$ cat src/rtl/bit_serial_add_ctrl_if.sv
// Request/result bundle between a requester and bit_serial_add_ctrl.
// With SUBTRACT_EN defined, the bundle also carries the sub request bit and the ovf result flag.
interface bit_serial_add_ctrl_if #(
    parameter int WIDTH = 8
);
    logic             start;
    logic [WIDTH-1:0] a;
    logic [WIDTH-1:0] b;
    logic             cin;
    logic             ready;
    logic             busy;
    logic             done;
    logic [WIDTH-1:0] sum;
    logic             cout;
`ifdef SUBTRACT_EN
    logic             sub;
    logic             ovf;

    modport master (
        output start, a, b, cin, sub,
        input  ready, busy, done, sum, cout, ovf
    );
    modport slave (
        input  start, a, b, cin, sub,
        output ready, busy, done, sum, cout, ovf
    );
`else
    modport master (
        output start, a, b, cin,
        input  ready, busy, done, sum, cout
    );
    modport slave (
        input  start, a, b, cin,
        output ready, busy, done, sum, cout
    );
`endif
endinterface

$ cat src/rtl/bit_serial_add_ctrl.sv
// Bit-serial adder sequencer: one shared 1-bit full adder, LSB first, one bit per clock.
// Optional macro SUBTRACT_EN adds a-b mode (sub input) and a signed overflow flag (ovf).
//
// state | meaning
// IDLE  | ready=1, waiting for start; sum/cout hold last result
// RUN   | busy=1, one operand bit per edge through the full adder
// DONE  | done=1 for one cycle, sum/cout valid

module bit_serial_fa (
    input  logic a,
    input  logic b,
    input  logic cin,
    output logic sum,
    output logic cout
);
    logic p;
    logic g;
    logic t;

    xor u_x0 (p, a, b);
    xor u_x1 (sum, p, cin);
    and u_a0 (g, a, b);
    and u_a1 (t, cin, p);
    or  u_o0 (cout, g, t);
endmodule

module bit_serial_add_ctrl #(
    parameter int WIDTH = 8,
    parameter int CNT_W = 5
) (
    input  logic                 clk,
    input  logic                 rst_n,
    bit_serial_add_ctrl_if.slave bus
);
    typedef enum logic [1:0] {
        IDLE = 2'd0,
        RUN  = 2'd1,
        DONE = 2'd2
    } state_t;

    state_t           state_q;
    state_t           state_d;

    logic [WIDTH-1:0] a_sh;
    logic [WIDTH-1:0] b_sh;
    logic [WIDTH-1:0] r_sh;
    logic             carry;
    logic [CNT_W-1:0] cnt;
    logic [WIDTH-1:0] sum_q;
    logic             cout_q;

    logic             fa_sum;
    logic             fa_cout;
    logic             last_bit;
    logic [WIDTH-1:0] r_next;
    logic             accept;
    logic [WIDTH-1:0] b_load;
    logic             carry_load;

    bit_serial_fa u_fa (
        .a    (a_sh[0]),
        .b    (b_sh[0]),
        .cin  (carry),
        .sum  (fa_sum),
        .cout (fa_cout)
    );

    assign last_bit = (cnt == CNT_W'(WIDTH - 1));
    assign r_next   = {fa_sum, r_sh[WIDTH-1:1]};
    assign accept   = (state_q == IDLE) && bus.start;

`ifdef SUBTRACT_EN
    logic ovf_q;

    // Subtract as a + ~b + 1; cin is deliberately ignored in this mode.
    assign b_load     = bus.sub ? ~bus.b : bus.b;
    assign carry_load = bus.sub ? 1'b1 : bus.cin;
    assign bus.ovf    = ovf_q;

    // carry still holds the carry into the MSB on the final RUN edge.
    always_ff @(posedge clk) begin
        if (!rst_n) begin
            ovf_q <= 1'b0;
        end else if (state_q == RUN && last_bit) begin
            ovf_q <= carry ^ fa_cout;
        end
    end
`else
    assign b_load     = bus.b;
    assign carry_load = bus.cin;
`endif

    always_ff @(posedge clk) begin
        if (!rst_n) begin
            state_q <= IDLE;
        end else begin
            state_q <= state_d;
        end
    end

    always_comb begin
        state_d = state_q;
        case (state_q)
            IDLE:    if (bus.start) state_d = RUN;
            RUN:     if (last_bit)  state_d = DONE;
            DONE:    state_d = IDLE;
            default: state_d = IDLE;
        endcase
    end

    always_ff @(posedge clk) begin
        if (!rst_n) begin
            a_sh   <= '0;
            b_sh   <= '0;
            r_sh   <= '0;
            carry  <= 1'b0;
            cnt    <= '0;
            sum_q  <= '0;
            cout_q <= 1'b0;
        end else if (accept) begin
            a_sh  <= bus.a;
            b_sh  <= b_load;
            r_sh  <= '0;
            carry <= carry_load;
            cnt   <= '0;
        end else if (state_q == RUN) begin
            a_sh  <= a_sh >> 1;
            b_sh  <= b_sh >> 1;
            r_sh  <= r_next;
            carry <= fa_cout;
            cnt   <= cnt + CNT_W'(1);
            if (last_bit) begin
                sum_q  <= r_next;
                cout_q <= fa_cout;
            end
        end
    end

    assign bus.ready = (state_q == IDLE);
    assign bus.busy  = (state_q == RUN);
    assign bus.done  = (state_q == DONE);
    assign bus.sum   = sum_q;
    assign bus.cout  = cout_q;
endmodule

$ cat src/flat_wrapper.sv
// flat-port wrapper written by rule: the top's interface ports become plain ports
module bit_serial_add_ctrl_flat 
#(
    parameter int WIDTH = 8,
    parameter int CNT_W = 5
)
  (clk, rst_n, bus_start, bus_a, bus_b, bus_cin, bus_ready, bus_busy, bus_done, bus_sum, bus_cout);
  bit_serial_add_ctrl_if #(.WIDTH(WIDTH)) bus_i ();
  input  logic clk;
  input  logic rst_n;
  input wire logic [$bits(bus_i.start)-1:0] bus_start;
  input wire logic [$bits(bus_i.a)-1:0] bus_a;
  input wire logic [$bits(bus_i.b)-1:0] bus_b;
  input wire logic [$bits(bus_i.cin)-1:0] bus_cin;
  output wire logic [$bits(bus_i.ready)-1:0] bus_ready;
  output wire logic [$bits(bus_i.busy)-1:0] bus_busy;
  output wire logic [$bits(bus_i.done)-1:0] bus_done;
  output wire logic [$bits(bus_i.sum)-1:0] bus_sum;
  output wire logic [$bits(bus_i.cout)-1:0] bus_cout;
  assign bus_i.start = bus_start;
  assign bus_i.a = bus_a;
  assign bus_i.b = bus_b;
  assign bus_i.cin = bus_cin;
  assign bus_ready = bus_i.ready;
  assign bus_busy = bus_i.busy;
  assign bus_done = bus_i.done;
  assign bus_sum = bus_i.sum;
  assign bus_cout = bus_i.cout;
  bit_serial_add_ctrl #(.WIDTH(WIDTH), .CNT_W(CNT_W)) u_core (.clk(clk), .rst_n(rst_n), .bus(bus_i));
endmodule
$ cat config.mk
export PLATFORM = ihp-sg13g2
export DESIGN_NAME = bit_serial_add_ctrl_flat
export DESIGN_NICKNAME = d
export VERILOG_FILES = /design/src/rtl/bit_serial_add_ctrl_if.sv /design/src/rtl/bit_serial_add_ctrl.sv /design/src/flat_wrapper.sv
export SDC_FILE = /design/constraint.sdc
export NUM_CORES = 1
export LEC_CHECK = 0
export BUFFER_PORTS_ARGS = -buffer_cell sg13g2_buf_2
export CAP_MARGIN = 5
export CORE_MARGIN = 20
export CORE_UTILIZATION = 30
export CTS_CLUSTER_SIZE = 6
export DETAILED_ROUTE_END_ITERATION = 7
export PLACE_DENSITY = 0.59
export SLEW_MARGIN = 20
export SYNTH_ARGS = -nofsm -noshare
export SYNTH_HDL_FRONTEND = slang
export SYNTH_SLANG_ARGS = --single-unit
$ cat constraint.sdc
create_clock -name clk -period 1.2 [get_ports clk]
set_input_delay 0.12 -clock clk [delete_from_list [all_inputs] [get_ports clk]]
set_output_delay 0.12 -clock clk [all_outputs]
set_load 0.01 [all_outputs]
# == Word-level counts from Yosys, hierarchy flattened ==
# Index checks and enable logic that the tools add are counted.
# word_totals
output_inout_bits,12
ff_bits,41
word_cells,36
# classes
eq_ne,5
n_bitwise,7
n_reduce_logical,6
n_mux,9
n_addsub,1
# ops
cell,count
$mux W8,4
$add A5 B1 Y5 const B,1
$eq A5 B3 Y1 const B,1
$mux W2,2
$pmux W2 S2,1
$reduce_and A3 Y1,1
$and A1 B1 Y1,2
$eq A2 B1 Y1 const B,1
$eq A2 B2 Y1 const B,1
$logic_not A2 Y1,1
$mux W1,2
$ne A2 B1 Y1 const B,1
$ne A2 B2 Y1 const B,1
$not A1 Y1,2
$reduce_and A2 Y1,1
$reduce_bool A2 Y1,1
$reduce_or A2 Y1,1
$xor A1 B1 Y1,2
$logic_and A1 B1 Y1,1
$or A1 B1 Y1,1

# == Longest topological paths before layout ==
# Gate-level depths: netlist (run 1).
# depth
ltp_word,5
ltp_mapped,6
ltp_nobuf,5

# == Hierarchy ==
# A second synthesis (run 1) with hierarchy kept.
# hier_totals
hier_cells,233
hier_area_um2,3830.1
# modules_own_cells
module,area_per_inst_um2,seq_area_each_um2,cells_each,instances
bit_serial_add_ctrl,3777.5,1959.6,228,1
bit_serial_fa,52.6,0.0,5,1

# == Worst setup path after synthesis (run 1) ==
# OpenSTA, ideal clock, no wires.
# synth_path
path_kind,register to register
from,register u_core.state_q[0]
to,register u_core.b_sh[5]
slack_ns,0.262
n_path_buf,2
synth_period_minus_slack_ns,0.938
setup_time_ns,0.129
required_time_ns,1.071
path_stages_with_launch,7
arrival_ns,0.809
cell_sequence,dfrbpq_1 nor2_1 and2_1 buf_2 buf_4 a22oi_1 a21oi_1
# synth_via
elab_chain_cells,3
elab_cells_between_ends,5
cone_classes,eq/ne: 1; mux: 1; reduce/logical: 3
# synth_lines
item,line,source
"start, declared",bit_serial_add_ctrl.sv:41,state_t state_q;
"start signal, assigned",bit_serial_add_ctrl.sv:97,state_q <= state_d;
$logic_not A2 Y1 *,n/a,
net bus_ready,flat_wrapper.sv:15,output wire logic [$bits(bus_i.ready)-1:0] bus_ready;
$logic_and A1 B1 Y1 *,bit_serial_add_ctrl.sv:70,assign accept = (state_q == IDLE) && bus.start;
$mux W8 or $reduce_bool A2 Y1 (tied branches),n/a,
"end signal, assigned",bit_serial_add_ctrl.sv:122,b_sh <= b_load;
"end signal, assigned",bit_serial_add_ctrl.sv:128,b_sh <= b_sh >> 1;
"end, declared",bit_serial_add_ctrl.sv:45,logic [WIDTH-1:0] b_sh;
# Mark *: on every way through the listed nets, which the timed path passes. The rest lies on a longest branch.
# A chain may end at the register's enable or synchronous reset.

# == Final worst setup path (run 1) ==
# layout_path
from,register u_core.state_q[1]
to,register u_core.sum_q[0] (netlist: u_core.bus.sum[0])
# layout_via
elab_chain_cells,4
elab_cells_between_ends,5
cone_classes,eq/ne: 1; bitwise: 1; reduce/logical: 3
# layout_lines
item,line,source
$logic_not A2 Y1,bit_serial_add_ctrl.sv:70,
$logic_and A1 B1 Y1,bit_serial_add_ctrl.sv:70,
$not A1 Y1 (no source line),n/a,
$reduce_and A3 Y1 (no source line) *,n/a,
"end signal, assigned",bit_serial_add_ctrl.sv:133,sum_q <= r_next;
"end, declared",bit_serial_add_ctrl.sv:49,logic [WIDTH-1:0] sum_q;
# Mark *: on every way between the ends. The rest lies on a longest branch, timed or not.

==> results of run 1 <==
-- worst register-to-register path, stage delays in order, from the launching register on --
cell      delay, ps
dfrbpq_1        180
nand2b_1        120
buf_1           130
nor3_2          250
buf_8           160
nand2b_1         90
a21oi_2          60
-- cell usage after synthesis (2+ instances only) --
cell      count
xnor2_1       5
inv_1         2
a22oi_1      15
xor2_1        2
a21oi_1      26
nor2_1        9
buf_2         3
nand2_2       9
dfrbpq_1     40
and2_1        2
nand2_1      34
buf_1         5
nand2b_1     10
nand3_1       4
a21oi_2      10
-- routing by layer --
metal   GRT usage (%)  wire (um)  vias to the layer above
Metal5              0          0                        -
Metal4              0         20                        0
Metal3           5.89       2460                        6
Metal2           10.5       3290                      597
Metal1              -          -                      793
-- repair_timing --
item                       CTS  global route
setup endpoints to repair    1             1
resized for setup            0             2
setup buffers                1             0
hold endpoints to repair     0             0
-- flip-flops by register name, indices dropped and copies added, names as in the netlist --
| register | flops |
|---|---|
| u_core.b_sh | 8 |
| u_core.r_sh | 7 |
| u_core.state_q | 2 |
| u_core.carry | 1 |
| u_core.cnt | 5 |
| u_core.bus.sum | 8 |
| u_core.bus.cout | 1 |
| u_core.a_sh | 8 |
-- power groups by stage --
stage	clock (W)	combinational, W	sequential (W)
2_1_floorplan	0	0.000105	0.00189
3_3_place_gp	0	0.000160	0.00189
3_5_place_dp	0	0.000161	0.00189
4_1_cts	0.000581	0.000163	0.00187
5_1_grt	0.000628	0.000187	0.00187
6_report	0.000566	0.000165	0.00187
-- how the worst min path moves through the flow --
stage	startpoint	end	slack [ps]	depth (start not counted)
detailed placement	u_core.b_sh[3]	u_core.b_sh[3]	290	2
CTS	rst_n	u_core.state_q[1]	60	2
global route	rst_n	u_core.state_q[1]	50	2
global placement	u_core.b_sh[4]	u_core.b_sh[4]	290	2
floorplan	rst_n	u_core.state_q[1]	210	1
finish	rst_n	u_core.state_q[1]	70	2
-- layout make-up --
type	instances	share of cell area [%]
Sequential cell	40	47.7
Tie cell	40	7.06
Multi-Input combinational cell	131	30.5
Clock buffer	9	3.18
Inverter	3	0.442
Timing Repair Buffer	49	11.1
-- cells by family (layout without fill, tap and decap cells) --
group,Yosys count,after routing,synth area share (%)
and+or+nand+nor,72,72,17.9
AOI/OAI and AO/OA,52,52,16.6
DFF,40,40,58.7
buffers and inverters,13,61,3.59
xor gates and xnor gates,7,7,3.04
other,1,40,0.217
-- stage by stage --
step / std cells / util (%) / setup slack, ps / hold WS, ps / instance area (sq um)
floorplan: 224 / - / 262 / 207 / 3620
global placement: 262 / 37.0 / 166 / 287 / 3960
detailed placement: 262 / 37.0 / 147 / 295 / 3960
CTS: 272 / 38.2 / 59.2 / 60.8 / 4100
global route: 272 / 38.3 / 21.1 / 54.8 / 4110
finish: 272 / 38.3 / 90.4 / 66.2 / 4110
==> flow_summary.toml, run 1 <==
[status]
status = "finished, final reports clean"

[place]
gp_congestion = 0.470
dp_hpwl_um = 4410
numPortBuffers = 31

[yosys]
syn_inst = 185
yosys_warnings = 1
yosysTopAreaCell = "dfrbpq_1"
synth_seq_area_share_pct = 58.7
yosys_register_bits = 40
syn_avg_cell_area_sq_um = 18.1
synth-main-ff-cell = "dfrbpq_1"
yosys.area.top_type_share_pct = 58.7
netlist_area_sq_um = 3340
synth.distinct_cells = 24
synth_area_leaders = "dfrbpq_1, nand2_1, a21oi_1"

[power]
comb_power_share_pct = 6.3
p_sw_w = 0.000413
vdd_ir_drop_max_uv = 5090
p_int_w = 0.00219
swShare_pct = 15.9
clkPwrFrac_pct = 21.7
power_w = 0.00260
power_leakage_nw = 425
p_seq_share_pct = 71.9
powerDensity_nw_per_um2 = 633

[sta]
setup_tns_ps = 0
clock.fmax_ghz = 0.901
fin_crit_sh_pct = 92.5
drv_fanout = 0
min_period_ps = 1110
rsz0062_at_grt = "false"
relSlewSlack_pct = 89.5
setup_violations = 0
drv_slew = 0
max_slew.worst_pin.slew_ps = 264
clock_skew_ps = 5.24
hold_viol = 0

[clocking]
cts-root-buf = "buf_4"
hold_buffers = 0
clkTransAtPathRegs_ps = 40
clk_latency_ps = 230
cts_tree = "built"
cts_sinks = 40
cts_made_buffers = 9
clockBufferDepth = 2
htree_levels = 3

[critical_path]
timing.rr.start = "u_core.state_q[1]"
path_max_fanout = 8
rr_worst_depth = 6
cpMaxStageDelayCell = "nor3_2"
reg2reg_slack_ps = 90
worst-path-stages = 6
crit_end = "u_core.bus.sum[0]"
worst_setup_path_end_kind = "flip-flop"
critPathArrivalTime_ps = 1210
r2r-end = "u_core.bus.sum[0]"
startpoint_type = "flip-flop"
worstSetupPathType = "flip-flop to flip-flop"
crit_buf_inv = 2
critPathRequiredTime_ps = 1300
slowest_delay_ps = 250
cp-startpoint = "u_core.state_q[1]"
crit_chain = "nand2b_1, buf_1, nor3_2, buf_8, nand2b_1, a21oi_2"
critPathTopFamily = "simple AND/OR/NAND/NOR gates"
cp_common_cell = "nand2b_1"

[floorplan]
coreArea_sq_um = 10700
taps = 0
die_area_sq_um = 21200
rows = 27
start_util_pct = 31.1
io-pin-count = 32
fp.dieH_um = 146
die_w_um = 146

[drt]
antenna_left = 0
routed_wl_um = 5780
drt_iter0_drc = 59
firstDrtPassIters = 4
wl_per_cell_um = 21.2
via_count = 1396
viasPerCell = 5.13
route.detailed.drc = 0

[final_layout]
layout-drive-gt1-share_pct = 24.6
multi_input_area_sq_um = 1250
final_cell_mix = "dfrbpq_1, tiehi, nand2_1, buf_2, a21oi_1"
antenna_cells = 0
layout.nets = 294
fillCellCount = 698
areaGrowthSynthToFinish_pct = 23.0
regArea_sq_um = 1960

[grt]
antenna_found_initial = 0
track_usage_pct = 3.94
grt_pass1_vias = 1534
overflow = 0
grt_max_degree = 9
grt_pass1_wl_um = 9270

[hold_path]
hold_class = "primary input to flip-flop"

[run]
max_cap_violations = 0
Power figures use the tool's default switching activity.
==> run 2, diff against run 1 <==
--- a/config.mk
+++ b/config.mk
@@ -8,10 +8,10 @@
 export BUFFER_PORTS_ARGS = -buffer_cell sg13g2_buf_2
 export CAP_MARGIN = 5
 export CORE_MARGIN = 20
-export CORE_UTILIZATION = 30
+export CORE_UTILIZATION = 55
 export CTS_CLUSTER_SIZE = 6
 export DETAILED_ROUTE_END_ITERATION = 7
-export PLACE_DENSITY = 0.59
+export PLACE_DENSITY = 0.91
 export SLEW_MARGIN = 20
 export SYNTH_ARGS = -nofsm -noshare
 export SYNTH_HDL_FRONTEND = slang
==> run 2 against run 1 <==
Effect of this change:
- sequential cell count unchanged
- utilization is 35 points higher
- clock power fell by 2%
- wire length fell by 5.0%
- first-iteration DRC count increased by 83%
- worst hold slack got worse by 1.7 ps
- clock-buffer cell count unchanged
- power decreased by 0.25%
- via count increased by 2.1%
- highest routed layer unchanged
- clock skew decreased by 2.9 ps
==> flow_summary.toml, run 2 (synthesis results as in run 1) <==
[floorplan]
taps = 0
coreArea_sq_um = 5580
fp.dieH_um = 118
start_util_pct = 59.8
die_area_sq_um = 13900
die_w_um = 118
io-pin-count = 32
rows = 19

[critical_path]
worstSetupPathType = "flip-flop to output port"
reg2reg_slack_ps = 120
path_max_fanout = 8
r2r-end = "u_core.bus.sum[1]"
startpoint_type = "flip-flop"
rr_worst_depth = 5
critPathArrivalTime_ps = 980
worst_setup_path_end_kind = "output port"
critPathRequiredTime_ps = 1080
timing.rr.start = "u_core.state_q[0]"

[power]
clkPwrFrac_pct = 21.3
power_leakage_nw = 114
p_int_w = 0.00219
vdd_ir_drop_max_uv = 5470
comb_power_share_pct = 6.6
p_seq_share_pct = 72.1
swShare_pct = 15.4
p_sw_w = 0.000401
powerDensity_nw_per_um2 = 630

[drt]
via_count = 1425
viasPerCell = 5.24
wl_per_cell_um = 20.2
firstDrtPassIters = 4
route.detailed.drc = 0
antenna_left = 0
drt_iter0_drc = 108
routed_wl_um = 5490

[clocking]
htree_levels = 3
cts_made_buffers = 9
clk_latency_ps = 220
cts_tree = "built"
cts_setup_buffers = 0
cts_sinks = 40
cts-root-buf = "buf_4"
clockBufferDepth = 2
clkTransAtPathRegs_ps = 40
hold_buffers = 0
ctsResizeCount = 0

[final_layout]
layout-drive-gt1-share_pct = 25.0
areaGrowthSynthToFinish_pct = 23.2
post-route-util_pct = 73.7
final_cell_mix = "dfrbpq_1, tiehi, nand2_1, buf_2, a21oi_1"
antenna_cells = 0
layout.nets = 294
fin_area_sq_um = 4120

[place]
gp_congestion = 0.473
dp_hpwl_um = 4350
numPortBuffers = 31
dpl_cell_area_sq_um = 3990

[run]
max_cap_violations = 0

[grt]
busiest_layer = "Metal2"
overflow = 0
grt_pass1_vias = 1407
use_metal3_pct = 7.96
grt_pass1_wl_um = 8630
track_usage_pct = 5.70
antenna_found_initial = 0
metal2_usage_pct = 15.9
use_metal4_pct = 0
grt_max_degree = 9

[sta]
fin_hold_ws_ps = 64.5
setup_tns_ps = 0
setup_violations = 0
hold_viol = 0
drv_fanout = 0
max_slew.worst_pin.slew_ps = 247
fin_crit_sh_pct = 91.8
min_period_ps = 1100
clock_skew_ps = 2.32
clock.fmax_ghz = 0.908
relSlewSlack_pct = 90.1
drv_slew = 0
rsz0062_at_grt = "false"

[hold_path]
worst_hold_path.endpoint = "u_core.state_q[1]"
hold_class = "primary input to flip-flop"
hold_start = "rst_n"
hold_depth = 2

[status]
status = "finished, final reports clean"
-- run 2: cell types whose count changed in the layout (fill, tap and decap cells not counted) --
cell   change
buf_1      -1
buf_4      +1
-- run 2: layer usage --
layer / wire [um] / vias up
Metal5: 0 / -
Metal4: 115 / 0
Metal2: 3250 / 598
Metal1: - / 798
Metal3: 2120 / 29
-- run 2: power by group through the flow --
stage | clock network, W | logic, W | registers [W]
6_report | 0.000552 | 0.000172 | 0.00187
4_1_cts | 0.000561 | 0.000170 | 0.00187
3_3_place_gp | 0 | 0.000164 | 0.00189
5_1_grt | 0.000601 | 0.000193 | 0.00187
3_5_place_dp | 0 | 0.000170 | 0.00189
2_1_floorplan | 0 | 0.000105 | 0.00189
-- run 2: through the flow --
step,std cells,setup slack [ps],total power [W]
5_1_grt,272,10.5,0.00267
6_report,272,98.1,0.00260
3_5_place_dp,263,133,0.00206
2_1_floorplan,224,262,0.00199
3_3_place_gp,263,159,0.00205
4_1_cts,272,91.4,0.00260
-- run 2: layout make-up --
class | count | area [sq um]
fill | 247 | 1470
inverter | 3 | 18.1
sequential | 40 | 1960
clock buffer | 9 | 131
tie | 40 | 290
timing repair buffer | 49 | 464
multi-input combinational | 131 | 1250
-- run 2: worst max-delay path: stages, from the launching register on --
cell      delay, ps
dfrbpq_1        200
nand2b_1        190
inv_2           110
buf_2           150
buf_2           100
-- run 2: worst max path at each step --
stage | from | end | slack, ps | cells past startpoint
after floorplan | u_core.state_q[0] | u_core.b_sh[5] | 260 | 6
after global placement | u_core.state_q[1] | u_core.bus.sum[0] | 160 | 5
after detailed placement | u_core.state_q[1] | u_core.bus.sum[1] | 130 | 5
after CTS | u_core.state_q[1] | bus_busy | 90 | 4
after global routing | u_core.state_q[1] | bus_busy | 10 | 4
final | u_core.state_q[0] | bus_busy | 100 | 4
==> run 3, diff against run 2 <==
--- a/config.mk
+++ b/config.mk
@@ -7,12 +7,15 @@
 export LEC_CHECK = 0
 export BUFFER_PORTS_ARGS = -buffer_cell sg13g2_buf_2
 export CAP_MARGIN = 5
+export CELL_PAD_IN_SITES_DETAIL_PLACEMENT = 1
+export CELL_PAD_IN_SITES_GLOBAL_PLACEMENT = 2
 export CORE_MARGIN = 20
-export CORE_UTILIZATION = 55
+export CORE_UTILIZATION = 38
 export CTS_CLUSTER_SIZE = 6
 export DETAILED_ROUTE_END_ITERATION = 7
-export PLACE_DENSITY = 0.91
+export PLACE_DENSITY = 0.92
 export SLEW_MARGIN = 20
 export SYNTH_ARGS = -nofsm -noshare
 export SYNTH_HDL_FRONTEND = slang
+export SYNTH_HIERARCHICAL = 1
 export SYNTH_SLANG_ARGS = --single-unit
==> run 3 against run 2 <==
Effect of this change:
- sequential power barely moved
- non-clock buffer count increased by 9
- register-to-register slack barely moved
- sequential share of layout area is 4.9 points lower
- clock-buffer cell count did not move
- global-route usage about the same
- sequential cell count unchanged
- synthesized cell count up 26%
- largest power group unchanged
- highest routed layer unchanged
==> flow_summary.toml, run 3 <==
[yosys]
synth-compound-area-share_pct = 17.4
synthMuxAreaShare_pct = 5.21
syn_inst = 233
synth.distinct_cells = 28
yosys_warnings = 5
netlist_area_sq_um = 3830
yosys.area.top_type_share_pct = 51.2
yosysMostFrequentCell = "dfrbpq_1"
synth_area_leaders = "dfrbpq_1, o21ai_1, a221oi_1"
synthSimpleGateAreaFrac_pct = 17.2
yosysTopAreaCell = "dfrbpq_1"
synth_seq_area_share_pct = 51.2
yosys_register_bits = 40
synth_comb_area_leader = "compound AO/OA/AOI/OAI gates"
synth_common_cells = "dfrbpq_1, o21ai_1, inv_1"
synth-main-ff-cell = "dfrbpq_1"
synth_xor_area_share_pct = 1.52
syn_avg_cell_area_sq_um = 16.4

[sta]
max_slew.worst_pin.slew_ps = 272
relSlewSlack_pct = 89.2
fin_crit_sh_pct = 90.0
hold_viol = 0
min_period_ps = 1080
drv_slew = 0
fin_hold_ws_ps = 117
rsz0062_at_grt = "false"
setup_tns_ps = 0
drv_fanout = 0
clock.fmax_ghz = 0.926
clock_skew_ps = 3.41
setup_violations = 0

[drt]
routed_wl_um = 7770
top_layer = "Metal4"
firstDrtPassIters = 5
wl_metal3_um = 3270
wl_metal4_um = 149
wl_metal2_um = 4350
antenna_left = 0
wl_per_cell_um = 24.1
route.detailed.drc = 0
via_count = 1811
drt_iter0_drc = 123
viasPerCell = 5.62

[grt]
overflow = 0
track_usage_pct = 5.70
grt_max_degree = 9
grt_pass1_wl_um = 12400
grt_pass1_vias = 1981
antenna_found_initial = 0

[floorplan]
rows = 25
die_w_um = 140
die_area_sq_um = 19700
taps = 0
io-pin-count = 32
fp.dieH_um = 140
start_util_pct = 40.6
coreArea_sq_um = 9430

[critical_path]
worst_setup_path_end_kind = "output port"
critPathRequiredTime_ps = 1080
critPathArrivalTime_ps = 960
worstSetupPathType = "flip-flop to output port"
slowest_delay_ps = 180
cpMaxStageDelayCell = "dfrbpq_1"
crit_chain = "nand2b_2, buf_1, inv_2, buf_4, buf_2"
startpoint_type = "flip-flop"
path_max_fanout = 7
reg2reg_slack_ps = 130

[clocking]
cts_tree = "built"
cts_sinks = 40
clk_latency_ps = 230
clkTransAtPathRegs_ps = 40
cts_made_buffers = 9
clockBufferDepth = 2
cts-root-buf = "buf_4"
htree_levels = 3

[power]
vdd_ir_drop_max_uv = 3620
power_leakage_nw = 290
power_w = 0.00268
powerDensity_nw_per_um2 = 584

[place]
gp_congestion = 0.475
dp_cells = 313
numPortBuffers = 31
dp_hpwl_um = 5980

[run]
max_cap_violations = 0

[status]
status = "finished, final reports clean"

[final_layout]
post-route-util_pct = 48.7
areaGrowthSynthToFinish_pct = 19.8
layout.nets = 344
final_cell_mix = "dfrbpq_1, tiehi, o21ai_1"
antenna_cells = 0
layout-drive-gt1-share_pct = 14.9
final_cells = 322

[hold_path]
hold_class = "primary input to flip-flop"
run 3: changes by cell type after synthesis, moves of 14 or more:
| cell | delta |
|---|---|
| nand2_1 | -15 |
| and2_1 | +16 |
| a221oi_1 | +15 |
| inv_1 | +18 |
| or2_1 | +14 |
| o21ai_1 | +33 |
run 3: final cells by class:
class | count | area, sq um
fill | 671 | 4840
timing repair buffer | 58 | 512
sequential | 40 | 1960
clock buffer | 9 | 131
tie | 40 | 290
multi-input combinational | 154 | 1580
inverter | 21 | 116
run 3: cell families after synthesis:
group,after synthesis
buffers and inverters,38
muxes,11
AOI/OAI and AO/OA,64
xor gates and xnor gates,4
DFF,40
and+or+nand+nor,75
other,1
run 3: repair_timing:
item                       CTS  global route
hold buffers                 0             0
setup endpoints to repair    0             2
setup buffers                0             0
resized for setup            0             3
run 3: report_power, final:
| group | switching [W] | total (W) | internal (W) |
|---|---|---|---|
| clock network | 0.000296 | 0.000571 | 0.000275 |
| logic | 0.000132 | 0.000218 | 0.0000854 |
| registers | 0.0000301 | 0.00189 | 0.00186 |
run 3: critical path: cells and delay by family, from the launching register on:
kind	cells	cell delay, ps
buffers and inverters	4	440
AND/OR/NAND/NOR	1	110
flip-flops	1	180
run 3: layer usage:
metal / vias up / global-route usage [%]
Metal5: - / 0
Metal3: 20 / 8.59
Metal2: 820 / 15.0
Metal1: 971 / -
Metal4: 0 / 0
run 3: final timing paths:
path / start / to / cells after the start
max: u_core/state_q[1] / bus_busy / 5
min reg2reg: u_core/r_sh[4] / u_core/r_sh[3] / 2
max reg2reg: u_core/state_q[1] / u_core/r_sh[2] / 5
min: bus_a[5] / u_core/a_sh[5] / 3
run 3: metrics by stage:
step / setup WS, ps / instance area [sq um]
after floorplan: 280 / 4110
after global placement: 145 / 4450
after detailed placement: 123 / 4450
after CTS: 14.6 / 4580
after global routing: 2.90 / 4590
final: 120 / 4590
